$ cat config.mk
export PLATFORM = asap7
export DESIGN_NAME = mfp_ahb_master_arbiter
export DESIGN_NICKNAME = d
export VERILOG_FILES = /design/src/rtl/mfp_ahb_master_arbiter.sv
export SDC_FILE = /design/constraint.sdc
export NUM_CORES = 1
export LEC_CHECK = 0
export BUFFER_PORTS_ARGS = -buffer_cell BUFx2_ASAP7_75t_R
export CAP_MARGIN = 40
export CORE_MARGIN = 2
export CORE_UTILIZATION = 28
export CORNER = TC
export DETAILED_ROUTE_END_ITERATION = 8
export GPL_ROUTABILITY_DRIVEN = 0
export PLACE_DENSITY_LB_ADDON = 0.2
export SYNTH_ARGS = -nofsm -noshare
export SYNTH_HDL_FRONTEND = slang
export SYNTH_SLANG_ARGS = --single-unit
$ cat constraint.sdc
# times in ps, capacitances in fF
create_clock -name HCLK -period 312 [get_ports HCLK]
set_input_delay 62.4 -clock HCLK [delete_from_list [all_inputs] [get_ports HCLK]]
set_output_delay 62.4 -clock HCLK [all_outputs]
set_load 10 [all_outputs]
$ cat src/rtl/mfp_ahb_master_arbiter.sv
// N-master AHB-Lite arbiter in front of mfp_ahb. Ownership moves only when the
// current owner is IDLE, unlocked and the slave is ready; other requesters stall.

module mfp_ahb_arb_lane (
  input  logic [1:0] htrans_i,
  input  logic       own_i,
  input  logic       s_hready_i,
  output logic       req_o,
  output logic       hready_o
);
  assign req_o    = htrans_i[1];
  // A requesting non-owner is held off so its address/control stay stable.
  assign hready_o = own_i ? s_hready_i : ~htrans_i[1];
endmodule

module mfp_ahb_master_arbiter #(
  parameter int N_MASTERS      = 2,
  parameter int ARB_MODE       = 0,
  parameter int DEFAULT_MASTER = 0,
  parameter int IDX_W          = (N_MASTERS < 2) ? 1 : $clog2(N_MASTERS)
) (
  input  logic                    HCLK,
  input  logic                    HRESETn,
  input  logic [N_MASTERS*32-1:0] M_HADDR,
  input  logic [N_MASTERS*3-1:0]  M_HBURST,
  input  logic [N_MASTERS-1:0]    M_HMASTLOCK,
  input  logic [N_MASTERS*4-1:0]  M_HPROT,
  input  logic [N_MASTERS*3-1:0]  M_HSIZE,
  input  logic [N_MASTERS*2-1:0]  M_HTRANS,
  input  logic [N_MASTERS*32-1:0] M_HWDATA,
  input  logic [N_MASTERS-1:0]    M_HWRITE,
  output logic [N_MASTERS-1:0]    M_HREADY,
  output logic [31:0]             HRDATA,
  output logic                    HRESP,
  output logic [31:0]             S_HADDR,
  output logic [2:0]              S_HBURST,
  output logic                    S_HMASTLOCK,
  output logic [3:0]              S_HPROT,
  output logic [2:0]              S_HSIZE,
  output logic [1:0]              S_HTRANS,
  output logic [31:0]             S_HWDATA,
  output logic                    S_HWRITE,
  input  logic [31:0]             S_HRDATA,
  input  logic                    S_HREADY,
  input  logic                    S_HRESP,
  input  logic                    OVERRIDE_EN,
  input  logic [IDX_W-1:0]        OVERRIDE_SEL,
  output logic [N_MASTERS-1:0]    GRANT,
  output logic [IDX_W-1:0]        OWNER_IDX
);
  localparam int               IW1     = IDX_W + 1;
  localparam logic [IW1-1:0]   NM      = IW1'(N_MASTERS);
  localparam logic [IDX_W-1:0] DEF_IDX = IDX_W'(DEFAULT_MASTER);

  logic [IDX_W-1:0] owner_q, owner_d, downer_q, rr_q, rr_d, arb_idx;
  logic [N_MASTERS-1:0] req, own_oh;
  logic [N_MASTERS-1:0][31:0] haddr_a, hwdata_a;
  logic [N_MASTERS-1:0][2:0]  hburst_a, hsize_a;
  logic [N_MASTERS-1:0][3:0]  hprot_a;
  logic [N_MASTERS-1:0][1:0]  htrans_a;
  logic rearb, ovr_ok;

  for (genvar i = 0; i < N_MASTERS; i++) begin : g_lane
    assign haddr_a[i]  = M_HADDR[32*i +: 32];
    assign hwdata_a[i] = M_HWDATA[32*i +: 32];
    assign hburst_a[i] = M_HBURST[3*i +: 3];
    assign hsize_a[i]  = M_HSIZE[3*i +: 3];
    assign hprot_a[i]  = M_HPROT[4*i +: 4];
    assign htrans_a[i] = M_HTRANS[2*i +: 2];
    assign own_oh[i]   = (owner_q == IDX_W'(i));
    mfp_ahb_arb_lane u_lane (
      .htrans_i  (htrans_a[i]),
      .own_i     (own_oh[i]),
      .s_hready_i(S_HREADY),
      .req_o     (req[i]),
      .hready_o  (M_HREADY[i])
    );
  end

  assign S_HADDR     = haddr_a[owner_q];
  assign S_HBURST    = hburst_a[owner_q];
  assign S_HMASTLOCK = M_HMASTLOCK[owner_q];
  assign S_HPROT     = hprot_a[owner_q];
  assign S_HSIZE     = hsize_a[owner_q];
  assign S_HTRANS    = htrans_a[owner_q];
  assign S_HWRITE    = M_HWRITE[owner_q];
  assign S_HWDATA    = hwdata_a[downer_q];
  assign HRDATA      = S_HRDATA;
  assign HRESP       = S_HRESP;
  assign GRANT       = own_oh;
  assign OWNER_IDX   = owner_q;

  assign rearb  = S_HREADY && (htrans_a[owner_q] == 2'b00) && !M_HMASTLOCK[owner_q];
  assign ovr_ok = OVERRIDE_EN && ({1'b0, OVERRIDE_SEL} < NM);

  always_comb begin
    logic [IW1-1:0] cand;
    logic           found;
    arb_idx = owner_q;
    cand    = '0;
    found   = 1'b0;
    if (ARB_MODE == 0) begin
      for (int i = N_MASTERS-1; i >= 0; i--)
        if (req[i]) arb_idx = IDX_W'(i);
    end else begin
      // Scan rr_q+1 upward with wrap; rr_q itself is the last candidate.
      for (int k = 1; k <= N_MASTERS; k++) begin
        cand = {1'b0, rr_q} + IW1'(k);
        if (cand >= NM) cand = cand - NM;
        if (!found && req[cand[IDX_W-1:0]]) begin
          arb_idx = cand[IDX_W-1:0];
          found   = 1'b1;
        end
      end
    end
  end

  always_comb begin
    owner_d = owner_q;
    rr_d    = rr_q;
    if (rearb) begin
      if (ovr_ok)    owner_d = OVERRIDE_SEL;
      else if (|req) owner_d = arb_idx;
      if (owner_d != owner_q) rr_d = owner_d;
    end
  end

  always_ff @(posedge HCLK or negedge HRESETn) begin
    if (!HRESETn) begin
      owner_q  <= DEF_IDX;
      downer_q <= DEF_IDX;
      rr_q     <= DEF_IDX;
    end else begin
      owner_q <= owner_d;
      rr_q    <= rr_d;
      if (S_HREADY) downer_q <= owner_q;
    end
  end
endmodule

==> reports/metrics.csv, run 1 <==
stage;metric;value;unit
worst_setup_path;CP Class;flip-flop to output pin;
yosys;register area share after synthesis;0.03826;
pwr;Pleak;32.52;nW
drt;Vias/cell;5.738;
floorplanning;die outline width;12.41;µm
min_path;Tightest Hold Check Type;primary input to asynchronous set/reset pin;
yosys;post-synthesis adder-cell area fraction;0;
yosys;mapped cell area;19.81;µm²
finish;Layout fillers;410;
clock_tree;CTS Sinks;2;
finish;ratio of cells with drive above 1 in the final layout;0.7882;
floorplanning;die height;12.41;µm
yosys;largest family of logic cells by synthesized area;compound AO/OA/AOI/OAI gates;
clock_tree;H-tree levels;1;
drt;Routed WL;1139;µm
finish;area delta synth->final;80.80;%
drt;M3 wire length;337;µm
yosys;post-synthesis simple-gate area fraction;0.3672;
sta;RSZ-0062 raised after global routing;yes;
clock_tree;Worst-path clk slew;7;ps
sta;Worst slew margin;0.6758;
worst_setup_path;worst-path fanout max;27;
placement;post-DP HPWL;1044;µm
finish;ANT cells;0;
yosys;Synth cell types;15;
clock_tree;post-CTS sizing;0;
sta;setup TNS;0;ps
worst_setup_path;CP max-delay cell;DFFASRHQNx1;
worst_setup_path;CP cell instances;BUFx3 > AND2x2 > AO21x2 > BUFx2;
global_routing;GRT Resource Usage Total;0.08271;
worst_setup_path;Worst setup EP type;output pin;
clock_tree;CTS Buf Count;3;
floorplanning;DIE AREA;154.1;µm²
sta;fmax;3246;MHz
global_routing;global-route wire length before repair;1556;µm
placement;dpl ws;37.39;ps
yosys;FF+latch count, synth;2;
sta;Slew Limit Fails;0;
worst_setup_path;critical path data arrival time;246;ps
clock_tree;Max clock buf depth;2;
drt;DRT Pass-1 Iters;2;
placement;port buffer count;243;
clock_tree;Root Driver;BUFx2;
yosys;xor/xnor cell area share of the yosys netlist;0;
yosys;Avg Inst Size Synth;0.08729;µm²
global_routing;largest net degree at the start of global routing;50;
drt;DRT iter0 DRCs;68;
finish;post-route design area;35.82;µm²
drt;DRC viols;0;
floorplanning;io pins;310;
floorplanning;core area;67.36;µm²
drt;Antenna Violating Nets Remaining;0;
global_routing;GRT Residual Overflow;0;
yosys;Synth warnings;1;
drt;wire length per cell;2.348;µm
finish;NumNets Final;621;
clock_tree;CTS tree;built;
sta;Setup Skew;0.6535;ps
placement;DP Area;35.60;µm²
pwr;maximum vdd drop;4.919;mV
yosys;Mapped Cells;227;
finish;fin cells;485;
worst_setup_path;Slowest Stage Delay on Critical Path;72;ps
floorplanning;FP Rows;30;
placement;total placed cells including tap cells;482;
sta;Worst Tran Pin Value;103.8;ps
drt;M2 WL;294;µm
worst_setup_path;Worst EP required;250;ps
outcome;status;complete, no violations;
sta;Final min period;308.0;ps
floorplanning;Initial Utilization;0.2942;
sta;Setup-failing EPs final;0;
sta;Hold Vio Cnt, Final;0;
drt;DR vias;2783;
sta;final setup margin;3.957;ps
job;max-cap viol count;0;
pwr;pwr dens;25350;mW/mm²
global_routing;vias in the first global route;2748;
yosys;Compound-Gate Fraction of Synth Area;0.3760;
drt;M4 wire len;288;µm
clock_tree;worst skew pair latency;32;ps
sta;Tcrit/Tclk final;0.9873;
worst_setup_path;Worst setup SP type;flip-flop;
## cells in the final DEF (no fill, tap or decap)
cell / netlist / final
TIEHIx1: 1 / 2
AO21x1: 78 / 78
NAND2x1: 2 / 2
OR4x1: 1 / 1
OA21x2: 2 / 2
INVx1: 3 / 3
DFFASRHQNx1: 2 / 2
AO21x2: 3 / 3
OAI21x1: 1 / 1
BUFx3: 1 / 4
AND2x2: 79 / 79
INVx4: 1 / 1
NOR2x1: 1 / 1
BUFx2: 51 / 246
## through the flow
step,util,total power [mW],hold slack [ps]
2_1_floorplan,-,0.7647,41.24
4_1_cts,0.5318,0.9163,20.17
3_5_place_dp,0.5286,0.9016,55.55
6_report,0.5318,0.9081,20.61
3_3_place_gp,0.5286,0.9012,55.72
5_1_grt,0.5318,0.9357,19.57
## synth_stat cells
cell          n  area (µm²)
BUFx3         1     0.08748
AND2x2       79       6.911
BUFx2        51       3.718
INVx4         1     0.08748
BUFx12f       1      0.2624
OAI21x1       1      0.1166
AO21x1       78       6.823
AO21x2        3      0.3062
NOR2x1        1     0.08748
TIEHIx1       1     0.04374
OR4x1         1      0.1021
OA21x2        2      0.2041
NAND2x1       2      0.1750
INVx1         3      0.1312
DFFASRHQNx1   2      0.7582
## flip-flops by register name, summed over array words and instances, names as in the netlist
name	count
downer_q	1
OWNER_IDX	1
## cell families (layout without fill, tap and decap cells)
group           after synthesis  in the layout
simple gates                 83             83
flops                         2              2
buf+inv                      57            254
compound gates               84             84
other cells                   1              2
## per-layer routing
| layer | share of wire | vias up | global-route usage |
|---|---|---|---|
| M1 | - | 1103 | - |
| M2 | 0.26 | 1173 | 0.1264 |
| M3 | 0.30 | 313 | 0.1094 |
| M4 | 0.25 | 164 | 0.1031 |
| M5 | 0.18 | 26 | 0.07991 |
| M6 | 0.013 | 4 | 0.01253 |
| M7 | 0 | - | 0 |
## final timing paths
check	from	endpoint	slack, ps	cells after the start
worst max-delay path	OWNER_IDX	S_HTRANS[1]	4	4
worst min-delay path	HRESETn	downer_q	21	1
worst max register to register	OWNER_IDX	OWNER_IDX	39	6
worst min register to register	downer_q	downer_q	78	2
max in group asynchronous	HRESETn	OWNER_IDX	279	1
min in group HCLK	S_HREADY	downer_q	61	2
## worst max-delay path, delay by kind of cell, from the launching register on
family / cells / cell delay (ps)
buf+inv: 2 / 82
compound gates: 1 / 26
simple gates: 1 / 31
flops: 1 / 72
## power breakdown
part | internal [mW] | switching (mW)
Combinational | 0.271 | 0.608
Clock | 0.00956 | 0.00371
Sequential | 0.0127 | 0.00337
## cell type report
type | instances | area [µm²] | area share
flip-flops and latches | 2 | 0.7582 | 0.02116
tie cells | 2 | 0.08748 | 0.002442
inverters | 4 | 0.2187 | 0.006105
well taps | 60 | 1.750 | 0.04884
multi-input cells | 167 | 14.73 | 0.4111
clock buffers | 3 | 0.2187 | 0.006105
repair buffers | 247 | 18.06 | 0.5043
## timing repair
action / CTS / global route
setup endpoints to repair: 0 / 44
setup buffers: 0 / 0
hold buffers: 0 / 0
(Power assumes the default switching activity.)
==> run 2, diff against run 1 <==
--- a/config.mk
+++ b/config.mk
@@ -7,12 +7,13 @@
 export LEC_CHECK = 0
 export BUFFER_PORTS_ARGS = -buffer_cell BUFx2_ASAP7_75t_R
 export CAP_MARGIN = 40
+export CORE_ASPECT_RATIO = 0.9
 export CORE_MARGIN = 2
 export CORE_UTILIZATION = 28
 export CORNER = TC
 export DETAILED_ROUTE_END_ITERATION = 8
 export GPL_ROUTABILITY_DRIVEN = 0
-export PLACE_DENSITY_LB_ADDON = 0.2
+export PLACE_DENSITY = 0.84
 export SYNTH_ARGS = -nofsm -noshare
 export SYNTH_HDL_FRONTEND = slang
 export SYNTH_SLANG_ARGS = --single-unit
==> run 2 against run 1 <==
Wire length grew 3.2%. Critical path type unchanged. Clock skew grew 0.13 ps. Critical endpoint unchanged. Die area about the same. Via count rose by 1.6%. Sequential cell count stayed put. Fmax increased by 1.5%. Critical path depth increased by 1. Worst setup slack improved by 4.7 ps. Sequential power decreased by 14%. Non-clock buffer count rose by 2. Global-route usage up 0.39 points. Power grew 0.80%.
==> reports/metrics.csv, run 2 (synthesized netlist as in run 1, its figures left out) <==
stage;metric;value;unit
worst_setup_path;R2R Path End;OWNER_IDX;
clock_tree;CTS Buf Count;3;
worst_setup_path;r2r setup slk;48;ps
floorplanning;die outline width;12.87;µm
pwr;pwr dens;25510;mW/mm²
drt;Routed WL;1176;µm
sta;Hold Vio Cnt, Final;0;
sta;Setup Skew;0.7807;ps
worst_setup_path;CP Class;flip-flop to output pin;
worst_setup_path;Slowest Stage Delay on Critical Path;52;ps
sta;Final min period;303.4;ps
job;max-cap viol count;0;
floorplanning;Initial Utilization;0.2978;
clock_tree;Max clock buf depth;2;
min_path;Tightest Hold Check Type;primary input to asynchronous set/reset pin;
worst_setup_path;Worst EP required;250;ps
sta;Slew Limit Fails;0;
drt;wire length per cell;2.435;µm
floorplanning;core area;66.54;µm²
finish;fin cells;483;
worst_setup_path;CP cell instances;BUFx3 > BUFx3 > AND2x2 > AO21x2 > BUFx2;
placement;post-DP HPWL;1089;µm
sta;RSZ-0062 raised after global routing;no;
drt;DRT iter0 DRCs;24;
clock_tree;CTS Sinks;2;
worst_setup_path;Worst setup SP type;flip-flop;
drt;DR vias;2828;
finish;most common cell after layout, fill and taps aside;BUFx2;
global_routing;GRT Resource Usage Total;0.08658;
worst_setup_path;Worst setup EP type;output pin;
global_routing;largest net degree at the start of global routing;50;
sta;Tcrit/Tclk final;0.9723;
worst_setup_path;CP endpoint;S_HTRANS[1];
pwr;maximum vdd drop;5.398;mV
sta;Worst Tran Pin Value;87.02;ps
floorplanning;die height;11.98;µm
sta;final setup margin;8.628;ps
drt;Vias/cell;5.855;
clock_tree;Post-CTS Hold Buffers;0;
clock_tree;Root Driver;BUFx2;
placement;dpl ws;32.16;ps
worst_setup_path;critical path data arrival time;241;ps
worst_setup_path;Crit path depth;5;
global_routing;vias in the first global route;2933;
drt;Antenna Violating Nets Remaining;0;
worst_setup_path;Critical path buffers and inverters;3;
drt;DRC viols;0;
worst_setup_path;start point of the critical path;OWNER_IDX;
clock_tree;post-CTS sizing;0;
drt;DRT Pass-1 Iters;4;
worst_setup_path;worst-path fanout max;20;
placement;port buffer count;243;
sta;Setup-failing EPs final;0;
finish;ANT cells;0;
floorplanning;FP Rows;28;
sta;setup TNS;0;ps
finish;area delta synth->final;81.09;%
worst_setup_path;most used cell, CP;BUFx3;
finish;NumNets Final;623;
worst_setup_path;R2R depth;7;
outcome;status;complete, no violations;
clock_tree;H-tree levels;1;
finish;ratio of cells with drive above 1 in the final layout;0.7892;
worst_setup_path;Worst path top cell family by delay;buffers and inverters;
clock_tree;worst skew pair latency;32;ps
pwr;Pleak;32.74;nW
worst_setup_path;reg2reg start;OWNER_IDX;
worst_setup_path;CP max-delay cell;DFFASRHQNx1;
global_routing;global-route wire length before repair;1653;µm
floorplanning;io pins;310;
clock_tree;post-CTS setup buffer count;1;
placement;total placed cells including tap cells;479;
clock_tree;Worst-path clk slew;7;ps
finish;commonest non-fill, non-tap cells in the layout;BUFx2, AND2x2, AO21x1;
sta;fmax;3296;MHz
sta;Worst slew margin;0.7281;
floorplanning;DIE AREA;154.1;µm²
global_routing;GRT Residual Overflow;0;
clock_tree;CTS tree;built;
[run 2: metrics by stage]
stage | area, µm² | total power, mW | util | hold WS, ps
floorplan | 19.86 | 0.7647 | - | 41.24
global placement | 35.58 | 0.9014 | 0.5346 | 55.71
detailed placement | 35.58 | 0.9047 | 0.5346 | 55.90
CTS | 35.88 | 0.9221 | 0.5392 | 20.23
global route | 35.88 | 0.9412 | 0.5392 | 19.87
finish | 35.88 | 0.9154 | 0.5392 | 20.88
[run 2: worst min path at each step]
stage,end,depth (start not counted)
floorplan,OWNER_IDX,0
global placement,OWNER_IDX,1
detailed placement,OWNER_IDX,1
CTS,downer_q,1
global route,OWNER_IDX,1
finish,OWNER_IDX,1
[run 2: per-layer routing]
layer / GRT usage / wire (µm) / part of all wire
M7: 0 / 0 / 0
M6: 0.01538 / 19 / 0.016
M5: 0.06584 / 154 / 0.13
M4: 0.1135 / 307 / 0.26
M3: 0.1283 / 383 / 0.33
M2: 0.1248 / 310 / 0.26
[run 2: power breakdown]
part | switching (mW) | leakage, nW | internal [mW]
Sequential | 0.00123 | 0.385 | 0.0127
Clock | 0.00364 | 0.205 | 0.00956
Combinational | 0.613 | 32.2 | 0.275
[run 2: area by class of cell]
class / instances / area [µm²]
well taps: 56 / 1.633
flip-flops and latches: 2 / 0.7582
inverters: 4 / 0.2187
fillers: 402 / 30.66
clock buffers: 3 / 0.2187
tie cells: 2 / 0.08748
multi-input cells: 167 / 14.73
repair buffers: 249 / 18.24
==> run 3, diff against run 2 <==
--- a/config.mk
+++ b/config.mk
@@ -9,11 +9,13 @@
 export CAP_MARGIN = 40
 export CORE_ASPECT_RATIO = 0.9
 export CORE_MARGIN = 2
-export CORE_UTILIZATION = 28
+export CORE_UTILIZATION = 25
 export CORNER = TC
 export DETAILED_ROUTE_END_ITERATION = 8
 export GPL_ROUTABILITY_DRIVEN = 0
-export PLACE_DENSITY = 0.84
+export PLACE_DENSITY = 0.79
 export SYNTH_ARGS = -nofsm -noshare
 export SYNTH_HDL_FRONTEND = slang
+export SYNTH_HIERARCHICAL = 1
+export SYNTH_MINIMUM_KEEP_SIZE = 0
 export SYNTH_SLANG_ARGS = --single-unit
==> constraint.sdc (replaced) <==
# times in ps, capacitances in fF
create_clock -name HCLK -period 275 [get_ports HCLK]
set_input_delay 55 -clock HCLK [delete_from_list [all_inputs] [get_ports HCLK]]
set_output_delay 55 -clock HCLK [all_outputs]
set_load 10 [all_outputs]
==> run 3 against run 2 <==
Clock skew down 0.33 ps. Sequential cell count unchanged. Global-route usage decreased by 0.45 points. Register-to-register slack lost 28 ps. Synthesized cell count unchanged. Sequential power increased by 17%. Largest cell class unchanged. Combinational power up 37%.
==> reports/metrics.csv, run 3 <==
stage;metric;value;unit
drt;DRC viols;0;
worst_setup_path;R2R Path End;OWNER_IDX;
finish;area delta synth->final;110.2;%
drt;wire length per cell;2.555;µm
floorplanning;die outline width;13.40;µm
finish;commonest non-fill, non-tap cells in the layout;BUFx2, AND2x2, AO21x2;
global_routing;vias in the first global route;3020;
yosys;Top FF cell, synth;DFFASRHQNx1;
pwr;Pleak;42.69;nW
drt;M2 WL;353;µm
worst_setup_path;r2r setup slk;20;ps
global_routing;largest net degree at the start of global routing;33;
sta;fmax;3665;MHz
yosys;Synth cell types;15;
yosys;top post-synthesis cells by count;AO21x1, AND2x2, BUFx2;
worst_setup_path;critical path data arrival time;218;ps
floorplanning;core area;75.67;µm²
outcome;status;complete, no violations;
worst_setup_path;CP cell instances;BUFx6f > BUFx10 > AND2x2 > AO21x2 > BUFx6f;
yosys;synth top area cells;AO21x1, AND2x2, BUFx2;
clock_tree;Root Driver;BUFx2;
floorplanning;die height;12.46;µm
drt;DRT Pass-1 Iters;4;
worst_setup_path;reg2reg start;OWNER_IDX;
sta;Slew Limit Fails;0;
drt;M3 wire length;439;µm
drt;M4 wire len;268;µm
sta;Final min period;272.8;ps
sta;setup TNS;0;ps
finish;fin cells;497;
worst_setup_path;Worst EP required;220;ps
yosys;post-synth top area share;0.3478;
drt;DRT iter0 DRCs;53;
yosys;Synth area leader;AO21x1;
yosys;Avg Inst Size Synth;0.08755;µm²
clock_tree;Post-CTS Hold Buffers;0;
placement;total placed cells including tap cells;486;
sta;Hold Vio Cnt, Final;0;
clock_tree;Worst-path clk slew;7;ps
clock_tree;worst skew pair latency;32;ps
yosys;ys async rst share;1.000;
worst_setup_path;most used cell, CP;BUFx6f;
worst_setup_path;CP Class;flip-flop to output pin;
global_routing;GRT Residual Overflow;0;
worst_setup_path;R2R depth;7;
sta;Tcrit/Tclk final;0.9921;
yosys;register area share after synthesis;0.03815;
job;max-cap viol count;0;
worst_setup_path;worst-path fanout max;11;
drt;Vias/cell;5.996;
yosys;FF+latch count, synth;2;
floorplanning;FP Rows;30;
floorplanning;Initial Utilization;0.2626;
finish;NumNets Final;633;
yosys;mapped cell area;19.87;µm²
clock_tree;Max clock buf depth;2;
sta;RSZ-0062 raised after global routing;yes;
sta;Worst Tran Pin Value;52.56;ps
global_routing;GRT Resource Usage Total;0.08208;
clock_tree;CTS tree;built;
placement;DP Area;36.84;µm²
clock_tree;CTS Sinks;2;
sta;worst hold slack;13.37;ps
finish;most common cell after layout, fill and taps aside;BUFx2;
worst_setup_path;Worst setup EP type;output pin;
finish;Layout fillers;420;
pwr;maximum vdd drop;5.388;mV
min_path;Tightest Hold Check Type;primary input to asynchronous set/reset pin;
clock_tree;H-tree levels;1;
drt;Routed WL;1270;µm
finish;ratio of cells with drive above 1 in the final layout;0.8970;
worst_setup_path;CP max-delay cell;DFFASRHQNx1;
drt;DR vias;2980;
placement;post-DP HPWL;1066;µm
worst_setup_path;Slowest Stage Delay on Critical Path;57;ps
yosys;Synth warnings;34;
drt;highest metal used;M6;
worst_setup_path;Worst setup SP type;flip-flop;
worst_setup_path;Critical path buffers and inverters;3;
worst_setup_path;Worst path top cell family by delay;buffers and inverters;
finish;post-route design area;41.77;µm²
floorplanning;io pins;310;
finish;ANT cells;0;
drt;Antenna Violating Nets Remaining;0;
yosys;count leader, synth;AO21x1;
finish;final core utilization;0.5520;
sta;Setup-failing EPs final;0;
placement;port buffer count;243;
sta;Worst slew margin;0.8357;
pwr;pwr dens;30000;mW/mm²
floorplanning;DIE AREA;166.9;µm²
yosys;Mapped Cells;227;
clock_tree;CTS Buf Count;3;
sta;Setup Skew;0.4483;ps
global_routing;global-route wire length before repair;1702;µm
-- run 3: cell types whose count changed in the layout (fill, tap and decap cells not counted), sizes merged --
| cell | before | now |
|---|---|---|
| NOR2 | 1 | 3 |
| AO21 | 81 | 82 |
| AND2 | 79 | 78 |
| OAI21 | 1 | 0 |
| BUF | 252 | 261 |
-- run 3: report_power, final --
group	internal [mW]	switching, mW	leakage (nW)
logic	0.486	0.736	42.1
registers	0.0144	0.00180	0.385
clock network	0.0109	0.00435	0.205
-- run 3: logic make-up after synthesis --
| family | synth area share |
|---|---|
| other | 0.002201 |
| AND/OR/NAND/NOR | 0.3734 |
| buffers and inverters | 0.2128 |
| flip-flops | 0.03815 |
| AO/OA/AOI/OAI | 0.3734 |
-- run 3: worst max-delay path by stage --
| stage | cells after the start | startpoint | endpoint |
|---|---|---|---|
| finish | 5 | OWNER_IDX | S_HPROT[3] |
| global route | 6 | OWNER_IDX | M_HREADY[1] |
| CTS | 5 | OWNER_IDX | S_HADDR[22] |
| detailed placement | 6 | OWNER_IDX | OWNER_IDX |
| global placement | 6 | OWNER_IDX | OWNER_IDX |
| floorplan | 6 | OWNER_IDX | OWNER_IDX |
-- run 3: cell type report --
class / count / area, µm² / area share
multi-input cells: 168 / 15.56 / 0.3724
flip-flops and latches: 2 / 0.7582 / 0.01815
inverters: 4 / 0.2187 / 0.005236
tie cells: 2 / 0.08748 / 0.002094
repair buffers: 258 / 23.18 / 0.5550
clock buffers: 3 / 0.2187 / 0.005236
well taps: 60 / 1.750 / 0.04188
-- run 3: what timing repair did --
item | in CTS | in global routing
resized for setup | 80 | 91
cloned | 2 | 4
setup buffers | 1 | 1
endpoints found under the hold margin | 0 | 0
endpoints found under the setup margin | 72 | 77
-- run 3: stage by stage --
step                total power [mW]  setup WS [ps]
finish                         1.253          2.184
CTS                            1.156         -1.170
global route                   1.284         -1.517
floorplan                     0.9074         -41.91
detailed placement             1.063          13.22
global placement               1.058          14.20
-- run 3: metal layers --
layer	vias to the layer above	global-route usage
M7	-	0
M4	173	0.08794
M1	1128	-
M6	0	0.01173
M3	315	0.1282
M5	30	0.06801
M2	1334	0.1246
-- run 3: worst register-to-register path: cells and delay by family, from the launching register on --
| family | cells | stage delay [ps] |
|---|---|---|
| and+or+nand+nor | 3 | 79 |
| buffers and inverters | 2 | 54 |
| DFF | 1 | 57 |
| AOI/OAI and AO/OA | 2 | 49 |
